--- src/rtl/if_fetch_unit.sv ---
// if_fetch_unit: instruction-fetch front end feeding the IF/ID pipeline register.
// It owns the PC, keeps one memory request in flight, holds a fetched
// instruction across a stall and squashes the wrong-path response of a
// request that was outstanding when a redirect arrived.
// Optional feature macro: IF_FETCH_PERF_EN (delivered/bubble counters).
//
// Handshake: imem_req_o is held high with imem_addr_o stable until a
// one-cycle imem_ack_i arrives. imem_rdata_i is sampled in the ack cycle.
// The memory must tolerate imem_req_o dropping without an ack on reset.
module if_fetch_unit #(
  parameter logic [31:0] RESET_PC  = 32'h0000_0000,
  parameter logic [31:0] NOP_INSTR = 32'h0000_0000
) (
  input  logic        clk_i,
  input  logic        rst_n,
  input  logic        stall_i,
  input  logic        redirect_i,
  input  logic [31:0] redirect_pc_i,
  output logic        imem_req_o,
  output logic [31:0] imem_addr_o,
  input  logic        imem_ack_i,
  input  logic [31:0] imem_rdata_i,
  output logic        IIWrite_o,
  output logic [31:0] PC_plus4_o,
  output logic [31:0] instruction_o,
  output logic [31:0] fetch_cnt_o,
  output logic [31:0] bubble_cnt_o,
  output logic [1:0]  dbg_state_o
);

  typedef enum logic [1:0] {
    ST_IDLE  = 2'd0,
    ST_FETCH = 2'd1,
    ST_HOLD  = 2'd2
  } state_e;

  state_e      state_q, state_d;
  logic [31:0] addr_q, addr_d;
  logic        squash_q, squash_d;
  logic [31:0] tgt_q, tgt_d;
  logic [31:0] hold_instr_q, hold_instr_d;
  logic [31:0] hold_pc4_q, hold_pc4_d;

  logic        req_w;
  logic        deliver_w;
  logic        bubble_w;
  logic [31:0] out_instr_w;
  logic [31:0] out_pc4_w;
  logic [31:0] redir_tgt_w;
  logic [31:0] addr_plus4_w;
  logic        unused_pc_lsb;

  // Redirect targets are word aligned; the two low bits are dropped.
  assign redir_tgt_w   = {redirect_pc_i[31:2], 2'b00};
  assign unused_pc_lsb = ^redirect_pc_i[1:0];
  assign addr_plus4_w  = addr_q + 32'd4;

  // State, address, squash and hold registers.
  always_ff @(posedge clk_i or negedge rst_n) begin
    if (!rst_n) begin
      state_q      <= ST_IDLE;
      addr_q       <= RESET_PC;
      squash_q     <= 1'b0;
      tgt_q        <= 32'd0;
      hold_instr_q <= 32'd0;
      hold_pc4_q   <= 32'd0;
    end else begin
      state_q      <= state_d;
      addr_q       <= addr_d;
      squash_q     <= squash_d;
      tgt_q        <= tgt_d;
      hold_instr_q <= hold_instr_d;
      hold_pc4_q   <= hold_pc4_d;
    end
  end

  // Next-state logic and deliver/bubble selection; a redirect always wins.
  always_comb begin
    state_d      = state_q;
    addr_d       = addr_q;
    squash_d     = squash_q;
    tgt_d        = tgt_q;
    hold_instr_d = hold_instr_q;
    hold_pc4_d   = hold_pc4_q;
    req_w        = 1'b0;
    deliver_w    = 1'b0;
    bubble_w     = 1'b0;
    out_instr_w  = NOP_INSTR;
    out_pc4_w    = 32'd0;

    case (state_q)
      ST_IDLE: begin
        bubble_w = ~stall_i;
        state_d  = ST_FETCH;
        if (redirect_i) begin
          addr_d = redir_tgt_w;
        end
      end

      ST_FETCH: begin
        req_w = 1'b1;
        if (redirect_i) begin
          // Whatever arrives this cycle is on the wrong path.
          bubble_w = ~stall_i;
          if (imem_ack_i) begin
            addr_d   = redir_tgt_w;
            squash_d = 1'b0;
          end else begin
            // Request stays on the bus; its response is dropped later.
            squash_d = 1'b1;
            tgt_d    = redir_tgt_w;
          end
        end else if (!imem_ack_i) begin
          bubble_w = ~stall_i;
        end else if (squash_q) begin
          bubble_w = ~stall_i;
          addr_d   = tgt_q;
          squash_d = 1'b0;
        end else if (!stall_i) begin
          deliver_w   = 1'b1;
          out_instr_w = imem_rdata_i;
          out_pc4_w   = addr_plus4_w;
          addr_d      = addr_plus4_w;
        end else begin
          hold_instr_d = imem_rdata_i;
          hold_pc4_d   = addr_plus4_w;
          addr_d       = addr_plus4_w;
          state_d      = ST_HOLD;
        end
      end

      ST_HOLD: begin
        if (redirect_i) begin
          // Held instruction is discarded.
          bubble_w = ~stall_i;
          addr_d   = redir_tgt_w;
          state_d  = ST_FETCH;
        end else if (!stall_i) begin
          deliver_w   = 1'b1;
          out_instr_w = hold_instr_q;
          out_pc4_w   = hold_pc4_q;
          state_d     = ST_FETCH;
        end
      end

      default: begin
        state_d = ST_IDLE;
      end
    endcase
  end

  // Outputs are forced quiet while reset is asserted.
  assign imem_req_o    = rst_n & req_w;
  assign imem_addr_o   = addr_q;
  assign IIWrite_o     = rst_n & (deliver_w | bubble_w);
  assign instruction_o = rst_n ? out_instr_w : 32'd0;
  assign PC_plus4_o    = rst_n ? out_pc4_w : 32'd0;
  assign dbg_state_o   = state_q;

`ifdef IF_FETCH_PERF_EN
  logic [31:0] fetch_cnt_q;
  logic [31:0] bubble_cnt_q;

  // Performance counters; stalled cycles are neither deliveries nor bubbles.
  always_ff @(posedge clk_i or negedge rst_n) begin
    if (!rst_n) begin
      fetch_cnt_q  <= 32'd0;
      bubble_cnt_q <= 32'd0;
    end else begin
      if (deliver_w) fetch_cnt_q  <= fetch_cnt_q + 32'd1;
      if (bubble_w)  bubble_cnt_q <= bubble_cnt_q + 32'd1;
    end
  end

  assign fetch_cnt_o  = fetch_cnt_q;
  assign bubble_cnt_o = bubble_cnt_q;
`else
  assign fetch_cnt_o  = 32'd0;
  assign bubble_cnt_o = 32'd0;
`endif

endmodule

--- config.mk ---
export PLATFORM = ihp-sg13g2
export DESIGN_NAME = if_fetch_unit
export DESIGN_NICKNAME = d
export VERILOG_FILES = /design/src/rtl/if_fetch_unit.sv
export SDC_FILE = /design/constraint.sdc
export NUM_CORES = 1
export LEC_CHECK = 0
export CAP_MARGIN = 10
export CORE_MARGIN = 22
export CORE_UTILIZATION = 40
export CTS_CLUSTER_DIAMETER = 30
export DETAILED_ROUTE_END_ITERATION = 6
export DONT_BUFFER_PORTS = 1
export GPL_TIMING_DRIVEN = 0
export HOLD_SLACK_MARGIN = 0.12
export PLACE_DENSITY = 0.57
export SYNTH_ARGS = -nofsm -noshare
export SYNTH_HDL_FRONTEND = slang
export SYNTH_SLANG_ARGS = --single-unit
--- constraint.sdc ---
create_clock -name clk_i -period 1.6 [get_ports clk_i]
set_clock_uncertainty 0.1 [all_clocks]
set_input_delay 0.24 -clock clk_i [delete_from_list [all_inputs] [get_ports clk_i]]
set_output_delay 0.24 -clock clk_i [all_outputs]
set_load 0.05 [all_outputs]
--- ihp-sg13g2_excerpts/config.mk ---
# Excerpt of ihp-sg13g2/config.mk
# The design's config.mk overrides what is set with ?=.
export DONT_USE_CELLS += \
sg13g2_lgcp_1 \
sg13g2_sighold \
sg13g2_slgcp_1 \
sg13g2_dfrbp_2
export MIN_ROUTING_LAYER    ?= Metal2
export MAX_ROUTING_LAYER    ?= Metal5
--- ihp-sg13g2_excerpts/tech.lef ---
# Excerpt of ihp-sg13g2/lef/sg13g2_tech.lef
LAYER Metal1
  TYPE ROUTING ;
  DIRECTION HORIZONTAL ;
  PITCH 0.42 ;
  WIDTH 0.16 ;
END Metal1
LAYER Metal2
  TYPE ROUTING ;
  DIRECTION VERTICAL ;
  PITCH 0.48 ;
  WIDTH 0.20 ;
END Metal2
LAYER Metal3
  TYPE ROUTING ;
  DIRECTION HORIZONTAL ;
  PITCH 0.42 ;
  WIDTH 0.20 ;
END Metal3
LAYER Metal4
  TYPE ROUTING ;
  DIRECTION VERTICAL ;
  PITCH 0.48 ;
  WIDTH 0.20 ;
END Metal4
LAYER Metal5
  TYPE ROUTING ;
  DIRECTION HORIZONTAL ;
  PITCH 0.42 ;
  WIDTH 0.20 ;
END Metal5
# Excerpt of ihp-sg13g2/lef/sg13g2_stdcell.lef
SITE CoreSite
  CLASS CORE ;
  SIZE 0.48 BY 3.78 ;
END CoreSite
--- ihp-sg13g2_excerpts/setRC.tcl ---
# Excerpt of ihp-sg13g2/setRC.tcl
# kohm/um and pF/um, for estimates until the routed wires are extracted.
set_layer_rc -layer Metal2 -resistance 2.53519E-03 -capacitance 1.69121E-04
set_layer_rc -layer Metal3 -resistance 1.54329E-03 -capacitance 1.82832E-04
set_layer_rc -layer Metal4 -resistance 6.31424E-04 -capacitance 1.66454E-04
set_layer_rc -layer Metal5 -resistance 6.84051E-04 -capacitance 8.57431E-05
set_wire_rc -signal -resistance 2.07259E-03 -capacitance 1.73072E-04
set_wire_rc -clock -resistance 2.48603E-03 -capacitance 1.44812E-04
--- ihp-sg13g2_excerpts/cells.lib ---
/* An excerpt, not the whole library; the values are those that the flow read. It holds, for a
   selection of cell families, the type with the most total area after synthesis. It also covers
   part of the worst setup path after layout. Some of that path's arcs have their delay table, with
   only the index points near the path's slews and loads. Of an arc's conditions, only those that
   set its delay on the path are kept. Everything else is left out. */
/* ihp-sg13g2/lib/sg13g2_stdcell_typ_1p20V_25C.lib */
library (sg13g2_stdcell_typ_1p20V_25C) {
  delay_model : table_lookup;
  capacitive_load_unit (1,pf);
  leakage_power_unit : "1pW";
  time_unit : "1ns";
  voltage_unit : "1V";
  input_threshold_pct_fall : 50;
  input_threshold_pct_rise : 50;
  nom_temperature : 25;
  nom_voltage : 1.2;
  output_threshold_pct_fall : 50;
  output_threshold_pct_rise : 50;
  slew_lower_threshold_pct_fall : 20;
  slew_lower_threshold_pct_rise : 20;
  slew_upper_threshold_pct_fall : 80;
  slew_upper_threshold_pct_rise : 80;
  operating_conditions (sg13g2_stdcell_typ_1p20V_25C) {
    process : 1;
    temperature : 25;
    voltage : 1.2;
  }
  lu_table_template (TIMING_DELAY_7x7ds1) {
    variable_1 : input_net_transition;
    variable_2 : total_output_net_capacitance;
  }
  cell (sg13g2_a221oi_1) {
    area : 14.5152;
    pin (Y) {
      direction : "output";
      function : "!((A1*A2)+(B1*B2)+C1)";
      timing () {
        related_pin : "B1";
        timing_sense : negative_unate;
        timing_type : combinational;
        when : "(A1 * !A2 * B2 * !C1)";
        cell_fall (TIMING_DELAY_7x7ds1) {
          index_1 ("0.0186, 0.0966, 0.174");
          index_2 ("0.001, 0.0234, 0.039");
          values ( \
            "0.0456987, 0.140543, 0.204977", \
            "0.0772352, 0.182867, 0.247744", \
            "0.0973099, 0.22022, 0.288454" \
          );
        }
      }
    }
    pin (A1) {
      direction : "input";
      capacitance : 0.00296655;
    }
    pin (A2) {
      direction : "input";
      capacitance : 0.00300247;
    }
    pin (B1) {
      direction : "input";
      capacitance : 0.00292453;
    }
    pin (B2) {
      direction : "input";
      capacitance : 0.00302059;
    }
    pin (C1) {
      direction : "input";
      capacitance : 0.0028559;
    }
  }
  cell (sg13g2_a22oi_1) {
    area : 10.8486;
    cell_leakage_power : 138.865;
    pin (Y) {
      direction : "output";
      function : "!((A1*A2)+(B1*B2))";
    }
    pin (A1) {
      direction : "input";
      capacitance : 0.00310361;
    }
    pin (A2) {
      direction : "input";
      capacitance : 0.00309569;
    }
    pin (B1) {
      direction : "input";
      capacitance : 0.00303787;
    }
    pin (B2) {
      direction : "input";
      capacitance : 0.00301539;
    }
  }
  cell (sg13g2_and2_1) {
    area : 9.072;
    pin (X) {
      direction : "output";
      function : "(A*B)";
      timing () {
        related_pin : "A";
        timing_sense : positive_unate;
        timing_type : combinational;
        cell_rise (TIMING_DELAY_7x7ds1) {
          index_1 ("0.0186, 0.0966");
          index_2 ("0.001, 0.0234");
          values ( \
            "0.0662975, 0.135082", \
            "0.0984872, 0.168245" \
          );
        }
      }
    }
    pin (A) {
      direction : "input";
      capacitance : 0.00254256;
    }
    pin (B) {
      direction : "input";
      capacitance : 0.00253612;
    }
  }
  cell (sg13g2_buf_1) {
    area : 7.2576;
    cell_leakage_power : 110.317;
    pin (X) {
      direction : "output";
      function : "A";
    }
    pin (A) {
      direction : "input";
      capacitance : 0.00226339;
    }
  }
  cell (sg13g2_buf_2) {
    area : 9.072;
    pin (X) {
      direction : "output";
      function : "A";
      timing () {
        related_pin : "A";
        timing_sense : positive_unate;
        timing_type : combinational;
        cell_fall (TIMING_DELAY_7x7ds1) {
          index_1 ("0.0186, 0.0966, 0.174, 0.3294");
          index_2 ("0.001, 0.0468");
          values ( \
            "0.0610477, 0.122568", \
            "0.0973287, 0.160149", \
            "0.121182, 0.185907", \
            "0.154834, 0.224317" \
          );
        }
      }
    }
    pin (A) {
      direction : "input";
      capacitance : 0.00261926;
    }
  }
  cell (sg13g2_dfrbpq_1) {
    area : 48.9888;
    cell_leakage_power : 510.516;
    pin (Q) {
      direction : "output";
      function : "IQ";
    }
    pin (CLK) {
      direction : "input";
      capacitance : 0.00276968;
    }
    pin (D) {
      direction : "input";
      capacitance : 0.00141962;
    }
    pin (RESET_B) {
      direction : "input";
      capacitance : 0.00508666;
    }
    ff (IQ,IQN) {
      clear : "RESET_B'";
      clocked_on : "CLK";
      next_state : "D";
    }
  }
  cell (sg13g2_dfrbpq_2) {
    area : 50.8032;
    pin (Q) {
      direction : "output";
      function : "IQ";
      timing () {
        related_pin : "CLK";
        timing_sense : non_unate;
        timing_type : rising_edge;
        cell_rise (TIMING_DELAY_7x7ds1) {
          index_1 ("0.0186, 0.0966, 0.174");
          index_2 ("0.0468, 0.078, 0.1296");
          values ( \
            "0.239245, 0.282804, 0.354412", \
            "0.276785, 0.320311, 0.392013", \
            "0.302456, 0.345941, 0.417511" \
          );
        }
      }
    }
    pin (CLK) {
      direction : "input";
      capacitance : 0.00277906;
    }
    pin (D) {
      direction : "input";
      capacitance : 0.00142328;
    }
    pin (RESET_B) {
      direction : "input";
      capacitance : 0.00513072;
    }
    ff (IQ,IQN) {
      clear : "RESET_B'";
      clocked_on : "CLK";
      next_state : "D";
    }
  }
  cell (sg13g2_mux2_1) {
    area : 18.144;
    cell_leakage_power : 246.339;
    pin (X) {
      direction : "output";
      function : "(!S*A0)+(S*A1)";
    }
    pin (A0) {
      direction : "input";
      capacitance : 0.00278055;
    }
    pin (A1) {
      direction : "input";
      capacitance : 0.00288461;
    }
    pin (S) {
      direction : "input";
      capacitance : 0.00505031;
    }
  }
  cell (sg13g2_nand4_1) {
    area : 10.8864;
    pin (Y) {
      direction : "output";
      function : "!(A*B*C*D)";
      timing () {
        related_pin : "B";
        timing_sense : negative_unate;
        timing_type : combinational;
        cell_fall (TIMING_DELAY_7x7ds1) {
          index_1 ("0.0186, 0.0966, 0.174");
          index_2 ("0.001, 0.0234");
          values ( \
            "0.0712232, 0.249198", \
            "0.0971045, 0.281225", \
            "0.115536, 0.311595" \
          );
        }
      }
    }
    pin (A) {
      direction : "input";
      capacitance : 0.00287103;
    }
    pin (B) {
      direction : "input";
      capacitance : 0.00301034;
    }
    pin (C) {
      direction : "input";
      capacitance : 0.00302907;
    }
    pin (D) {
      direction : "input";
      capacitance : 0.00299934;
    }
  }
  cell (sg13g2_nor4_2) {
    area : 21.7728;
    pin (Y) {
      direction : "output";
      function : "!(A+B+C+D)";
      timing () {
        related_pin : "D";
        timing_sense : negative_unate;
        timing_type : combinational;
        cell_rise (TIMING_DELAY_7x7ds1) {
          index_1 ("0.0186, 0.0966");
          index_2 ("0.001, 0.0468");
          values ( \
            "0.0622659, 0.339914", \
            "0.0865372, 0.365531" \
          );
        }
      }
    }
    pin (A) {
      direction : "input";
      capacitance : 0.00575888;
    }
    pin (B) {
      direction : "input";
      capacitance : 0.00571716;
    }
    pin (C) {
      direction : "input";
      capacitance : 0.00567206;
    }
    pin (D) {
      direction : "input";
      capacitance : 0.00553397;
    }
  }
  cell (sg13g2_o21ai_1) {
    area : 9.072;
    cell_leakage_power : 126.64;
    pin (Y) {
      direction : "output";
      function : "!((A1+A2)*B1)";
      timing () {
        related_pin : "A2";
        timing_sense : negative_unate;
        timing_type : combinational;
        cell_rise (TIMING_DELAY_7x7ds1) {
          index_1 ("0.0186, 0.0966");
          index_2 ("0.001, 0.0234");
          values ( \
            "0.0584838, 0.216364", \
            "0.0878974, 0.251992" \
          );
        }
      }
    }
    pin (A1) {
      direction : "input";
      capacitance : 0.00337155;
    }
    pin (A2) {
      direction : "input";
      capacitance : 0.0033406;
    }
    pin (B1) {
      direction : "input";
      capacitance : 0.00320963;
    }
  }
}
* Cells and area after synthesis, for the excerpt's cell types
** Instances and area
- dfrbpq_1 :: number 125, area of all instances 6123.6 um^2
- mux2_1 :: number 70, area of all instances 1270.1 um^2
- buf_1 :: number 116, area of all instances 841.9 um^2
- a22oi_1 :: number 46, area of all instances 499.0 um^2
- o21ai_1 :: number 54, area of all instances 489.9 um^2
- nand4_1 :: number 19, area of all instances 206.8 um^2
- a221oi_1 :: number 14, area of all instances 203.2 um^2
- and2_1 :: number 13, area of all instances 117.9 um^2
- buf_2 :: number 12, area of all instances 108.9 um^2
- nor4_2 :: number 1, area of all instances 21.8 um^2
- other types (22) :: number 302, area of all instances 2924.8 um^2
- total :: number 772, area of all instances 12807.9 um^2

* Slew, load and delay along the final worst setup path
Loads are pin plus wire capacitance. Wire resistance can move a delay away from a plain table lookup.
** Start of the path
- Kind :: register to register
- Launch clock arrival :: 0.3659 ns
** Arcs
- dfrbpq_2 :: pins CLK->Q, transitions rise->rise, wire delay to the input 0.0000 ns, slew at the input 0.0240 ns, fanout 2, load 0.0629 pF, arc delay 0.2638 ns
- buf_8 :: pins A->X, transitions rise->rise, wire delay to the input 0.0002 ns, slew at the input 0.1342 ns, fanout 4, load 0.0157 pF, arc delay 0.1115 ns
- nand4_1 :: pins B->Y, transitions rise->fall, wire delay to the input 0.0001 ns, slew at the input 0.0268 ns, fanout 1, load 0.0056 pF, arc delay 0.1103 ns
- buf_2 :: pins A->X, transitions fall->fall, wire delay to the input 0.0000 ns, slew at the input 0.1051 ns, fanout 2, load 0.0131 pF, arc delay 0.1164 ns
- nor4_2 :: pins D->Y, transitions fall->rise, wire delay to the input 0.0002 ns, slew at the input 0.0346 ns, fanout 1, load 0.0045 pF, arc delay 0.0883 ns
- buf_4 :: pins A->X, transitions rise->rise, wire delay to the input 0.0000 ns, slew at the input 0.1116 ns, fanout 3, load 0.0376 pF, arc delay 0.1482 ns
- buf_8 :: pins A->X, transitions rise->rise, wire delay to the input 0.0012 ns, slew at the input 0.0551 ns, fanout 2, load 0.0280 pF, arc delay 0.0841 ns
- buf_16 :: pins A->X, transitions rise->rise, wire delay to the input 0.0002 ns, slew at the input 0.0283 ns, fanout 8, load 0.0489 pF, arc delay 0.0700 ns
- and2_1 :: pins A->X, transitions rise->rise, wire delay to the input 0.0008 ns, slew at the input 0.0259 ns, fanout 2, load 0.0097 pF, arc delay 0.0959 ns
- buf_2 :: pins A->X, transitions rise->rise, wire delay to the input 0.0001 ns, slew at the input 0.0514 ns, fanout 1, load 0.0095 pF, arc delay 0.0849 ns
- buf_1 :: pins A->X, transitions rise->rise, wire delay to the input 0.0002 ns, slew at the input 0.0317 ns, fanout 1, load 0.0051 pF, arc delay 0.0672 ns
- buf_1 :: pins A->X, transitions rise->rise, wire delay to the input 0.0001 ns, slew at the input 0.0304 ns, fanout 1, load 0.0061 pF, arc delay 0.0696 ns
- (+2 left out)
- buf_1 :: pins A->X, transitions rise->rise, wire delay to the input 0.0002 ns, slew at the input 0.0457 ns, fanout 1, load 0.0051 pF, arc delay 0.0732 ns
- buf_1 :: pins A->X, transitions rise->rise, wire delay to the input 0.0001 ns, slew at the input 0.0308 ns, fanout 1, load 0.0032 pF, arc delay 0.0615 ns
- buf_1 :: pins A->X, transitions rise->rise, wire delay to the input 0.0000 ns, slew at the input 0.0236 ns, fanout 1, load 0.0055 pF, arc delay 0.0651 ns
- buf_1 :: pins A->X, transitions rise->rise, wire delay to the input 0.0001 ns, slew at the input 0.0318 ns, fanout 1, load 0.0100 pF, arc delay 0.0815 ns
- buf_1 :: pins A->X, transitions rise->rise, wire delay to the input 0.0002 ns, slew at the input 0.0492 ns, fanout 1, load 0.0127 pF, arc delay 0.0970 ns
- buf_1 :: pins A->X, transitions rise->rise, wire delay to the input 0.0003 ns, slew at the input 0.0603 ns, fanout 1, load 0.0043 pF, arc delay 0.0773 ns
- buf_1 :: pins A->X, transitions rise->rise, wire delay to the input 0.0000 ns, slew at the input 0.0287 ns, fanout 1, load 0.0086 pF, arc delay 0.0762 ns
- buf_1 :: pins A->X, transitions rise->rise, wire delay to the input 0.0001 ns, slew at the input 0.0438 ns, fanout 1, load 0.0049 pF, arc delay 0.0718 ns
- buf_1 :: pins A->X, transitions rise->rise, wire delay to the input 0.0001 ns, slew at the input 0.0300 ns, fanout 1, load 0.0053 pF, arc delay 0.0670 ns
- buf_1 :: pins A->X, transitions rise->rise, wire delay to the input 0.0001 ns, slew at the input 0.0310 ns, fanout 1, load 0.0054 pF, arc delay 0.0677 ns
- a221oi_1 :: pins B1->Y, transitions rise->fall, wire delay to the input 0.0001 ns, slew at the input 0.0314 ns, fanout 1, load 0.0043 pF, arc delay 0.0651 ns
- o21ai_1 :: pins A2->Y, transitions fall->rise, wire delay to the input 0.0000 ns, slew at the input 0.0790 ns, fanout 1, load 0.0028 pF, arc delay 0.0940 ns
** End of the path
- Data arrival time :: 2.7232 ns
- Required time :: 1.7331 ns
- Slack :: -0.9902 ns

==> parameters.txt <==
Parameter                              Value

Run status
  Status ... finished with violations
  Failing checks ... hold timing, fanout limit, setup timing

Setup path
  Top delay family on crit path ... buffers and inverters
  Worst-path fanout max ... 8
  Required @ worst endpoint ... 1730 ps
  Data arrival time of the worst path ... 2720 ps
  Worst stage delay on the critical path ... about 260 ps
  Sum of buffers and inverters on the critical path ... 20
  Capturing element type of the critical path ... register
  Worst Setup Start Kind ... register
  Worst-path cell with the longest stage delay ... sg13g2_dfrbpq_2
  Worst Setup Path Type ... reg2reg
  CP most frequent cell ... sg13g2_buf_1

STA
  Maximum clock rate ... approximately 390 MHz
  RSZ-0062 raised after global routing ... true
  Worst path setup slack after routing ... -990.2 ps
  Pins over their fanout limit ... 2
  Max-slew violation count ... 0
  Hold slack ... -87.91 ps
  Clock period minus final worst setup slack ... between 2000 and 3000 ps
  Slew HR ... 0.7357
  Portion of the clock cycle consumed by the worst path in the final layout ... 1.619
  Total count of hold-check failures in the final report ... 84
  Endpoints failing setup ... approximately 180
  Setup tns final ... -61350 ps
  Tightest Pin Transition ... between 600 and 700 ps

Routing
  WL/cell ... between 30 and 40 um
  Number of optimization iterations in the first detailed-route pass ... 5
  DRC violation total after the first TritonRoute iteration ... 474
  Via count ... roughly 7000
  Routed vias/inst ... about 6.3
  Final Routed Wirelength ... around 42 mm
  Number of routed nets with antenna violations ... 0
  Residual DRC count ... 0

Pwr
  Power Internal ... approximately 10 mW
  Clock power share ... 0.300
  Power density normalized to cell area ... 689.9 nW/um^2
  Sequential fraction of design power ... 0.481
  Worst-case vdd ir drop ... around 13 mV
  NetSw ... ~3.8 mW
  Relative contribution of combinational cells to total power ... 0.219
  Overall power after layout ... around 14 mW
  P_leak ... about 950 nW
  Switching portion of total power ... 0.2671

Floorplan
  Core Area ... about 32000 sq um
  Starting density of the core ... 0.4038
  Die Width ... around 220 um
  Die Ht ... between 200 and 250 um
  Placement row count ... 47
  IO Pins ... about 230
  Tapcell Cnt ... 0
  Overall die area ... 49710 sq um

Job
  Count of max-cap constraint violations ... 0

Synthesis
  Instance count of the mapped netlist ... 772
  Sequential cell area fraction in the yosys report ... 0.4781
  Share of Yosys cell area claimed by the top area cell type ... 0.4781
  Synth Register Bits ... around 130
  Most common cell in the synthesized netlist ... sg13g2_dfrbpq_1
  Cell variety after synth ... 32
  Most area-consuming cells after synthesis ... sg13g2_dfrbpq_1 (48%), sg13g2_mux2_1 (9.9%), sg13g2_buf_1 (6.6%)
  Commonest cells post-synth ... sg13g2_dfrbpq_1 (125), sg13g2_buf_1 (116), sg13g2_mux2_1 (70), sg13g2_nand2_1 (57), sg13g2_o21ai_1 (54)
  Most instantiated flip-flop cell in the synthesis netlist ... sg13g2_dfrbpq_1
  Post-Synthesis Mean Instance Area ... 16.59 sq um
  Library cell with the largest summed area after synthesis ... sg13g2_dfrbpq_1
  Post-Syn Area ... about 13000 sq um
  Yosys warning total ... 1

Cells and area
  Area delta synth->final ... 61.36%
  Cell Count, Final, Fillers Out ... 1140
  Inserted Diodes ... 0
  Final Core Density ... 0.6516
  Nets ... around 1200
  Layout cell share with drive strength beyond 1 ... 0.2877

Placement
  DP Cell Count ... between 800 and 900
  Final RePlAce weighted congestion ... around 0.52
  Sum of net half-perimeters after detailed placement ... 27.68 mm
  Buffers added on ports ... 0

Min path
  Worst Hold Class ... in2async

Clock network
  H-tree lvl count ... 5
  Root cell of the clock tree ... sg13g2_buf_8
  Number of sinks driven by the clock tree ... ~130
  Number of buffers on the longest clock path ... 3
  Cts bufs inserted ... 49
  TritonCTS clock tree ... done
  Worst-path clk slew ... 20 ps
  Worst-skew pair later-pin latency ... approximately 370 ps

Global routing
  Global routing usage summed across all routing layers ... 0.1047
  Maximum number of pins on one net before global-route repair ... roughly 130
  Antenna violations before repair ... 0
  First-pass GRT wire length ... 56.83 mm
  Global-route congestion overflow total ... 0
  Number of global-route vias before repair ... just over 7000
-- power groups by stage --
stage          clock [mW]  sequential (mW)  combinational, mW
6_report             4.28             6.86               3.12
5_1_grt              4.45             6.97               3.33
4_1_cts              4.27             6.82               2.55
3_5_place_dp            0             6.84               1.99
3_3_place_gp            0             6.81               1.92
2_1_floorplan           0             6.61               1.60
-- state kept, by name, indices dropped and copies added (netlist names) --
name and count:
hold_instr_q 32, hold_pc4_q 30, tgt_q 30, dbg_state_o 2
imem_addr_o 30, squash_q 1
-- worst register-to-register path: stages (launching register included) --
cell             delay [ps]
sg13g2_dfrbpq_2         260
sg13g2_buf_8            110
sg13g2_nand4_1          110
sg13g2_buf_2            120
sg13g2_nor4_2            90
sg13g2_buf_4            150
sg13g2_buf_8             90
sg13g2_buf_16            70
sg13g2_and2_1           100
sg13g2_buf_2             80
sg13g2_buf_1             70
sg13g2_buf_1             70
sg13g2_buf_1             70
sg13g2_buf_1             80
sg13g2_buf_1             70
sg13g2_buf_1             60
sg13g2_buf_1             70
sg13g2_buf_1             80
sg13g2_buf_1            100
sg13g2_buf_1             80
sg13g2_buf_1             80
sg13g2_buf_1             70
sg13g2_buf_1             70
sg13g2_buf_1             70
sg13g2_a221oi_1          70
sg13g2_o21ai_1           90
-- cell type report --
class                      instances  area (sq um)
buffer                           132          1912
clock buffer                      55          1548
clock inverter                     3         16.33
fill                            1374         11050
inverter                          11         59.88
multi-input combinational        498          5928
sequential                       125          6165
tie                               68         493.5
timing repair buffer             248          4547
-- through the flow --
step | area [sq um] | setup WS, ps
after floorplan | 13570 | -324.4
after detailed placement | 13910 | -916.4
final | 20670 | -990.2
after global placement | 13570 | -773.4
after CTS | 18930 | -915.5
after global routing | 20670 | -1078
-- timing repair --
action	in CTS	in global routing
hold buffers	64	3
pin swaps	81	59
endpoints found under the setup margin	185	187
hold endpoints to repair	220	41
setup buffers	133	76
gates resized for setup	177	232
-- per-layer routing --
layer / wire length (um) / track usage / vias to the layer above
Metal1: - / - / 3419
Metal3: 18530 / 0.1644 / 280
Metal5: 5 / 0 / -
Metal2: 21960 / 0.2607 / 3482
Metal4: 1872 / 0.005060 / 3
-- logic make-up (layout without fill, tap and decap cells) --
| kind of cell | after synthesis | in the layout | synth area share |
|---|---|---|---|
| other cells | 1 | 68 | 0.0005666 |
| buf+inv | 148 | 449 | 0.09123 |
| compound gates | 153 | 153 | 0.1224 |
| simple gates | 246 | 246 | 0.1757 |
| xor+xnor | 29 | 29 | 0.03287 |
| mux | 70 | 70 | 0.09916 |
| flops | 125 | 125 | 0.4781 |
-- cells in the final DEF (no fill, tap or decap), types with 3 or more instances in the layout --
master,count
sg13g2_nand2b_1,10
sg13g2_a21oi_1,10
sg13g2_inv_1,14
sg13g2_nor4_2,3
sg13g2_and2_1,11
sg13g2_a21oi_2,23
sg13g2_nor2_2,15
sg13g2_nand2_1,45
sg13g2_dfrbpq_1,102
sg13g2_and3_1,17
sg13g2_buf_16,70
sg13g2_a221oi_1,14
sg13g2_xor2_1,15
sg13g2_mux2_1,70
sg13g2_dfrbpq_2,23
sg13g2_nor2_1,19
sg13g2_or4_1,5
sg13g2_buf_2,39
sg13g2_tielo,68
sg13g2_nand4_1,19
sg13g2_buf_8,91
sg13g2_buf_1,165
sg13g2_nor2b_2,40
sg13g2_o21ai_1,54
sg13g2_dlygate4sd3_1,65
sg13g2_buf_4,5
sg13g2_nand3_1,33
sg13g2_and4_1,3
sg13g2_xnor2_1,14
sg13g2_a22oi_1,46
sg13g2_nor3_2,4
sg13g2_nand2_2,12
sg13g2_a21o_1,6
-- path summary, 6_finish.rpt --
| kind | depth (start not counted) | endpoint | start | slack [ps] |
|---|---|---|---|---|
| setup / recovery | 25 | imem_addr_o[25] | imem_addr_o[3] | -990 |
| hold / removal | 0 | tgt_q[20] | rst_n | -90 |
| setup reg to reg | 25 | imem_addr_o[25] | imem_addr_o[3] | -990 |
| hold reg to reg | 2 | hold_pc4_q[22] | hold_pc4_q[22] | 200 |
| max in group asynchronous | 3 | hold_instr_q[28] | rst_n | 860 |
| min in group clk_i | 4 | tgt_q[7] | imem_ack_i | 170 |
No activity file was read; power rests on OpenSTA's default activity.
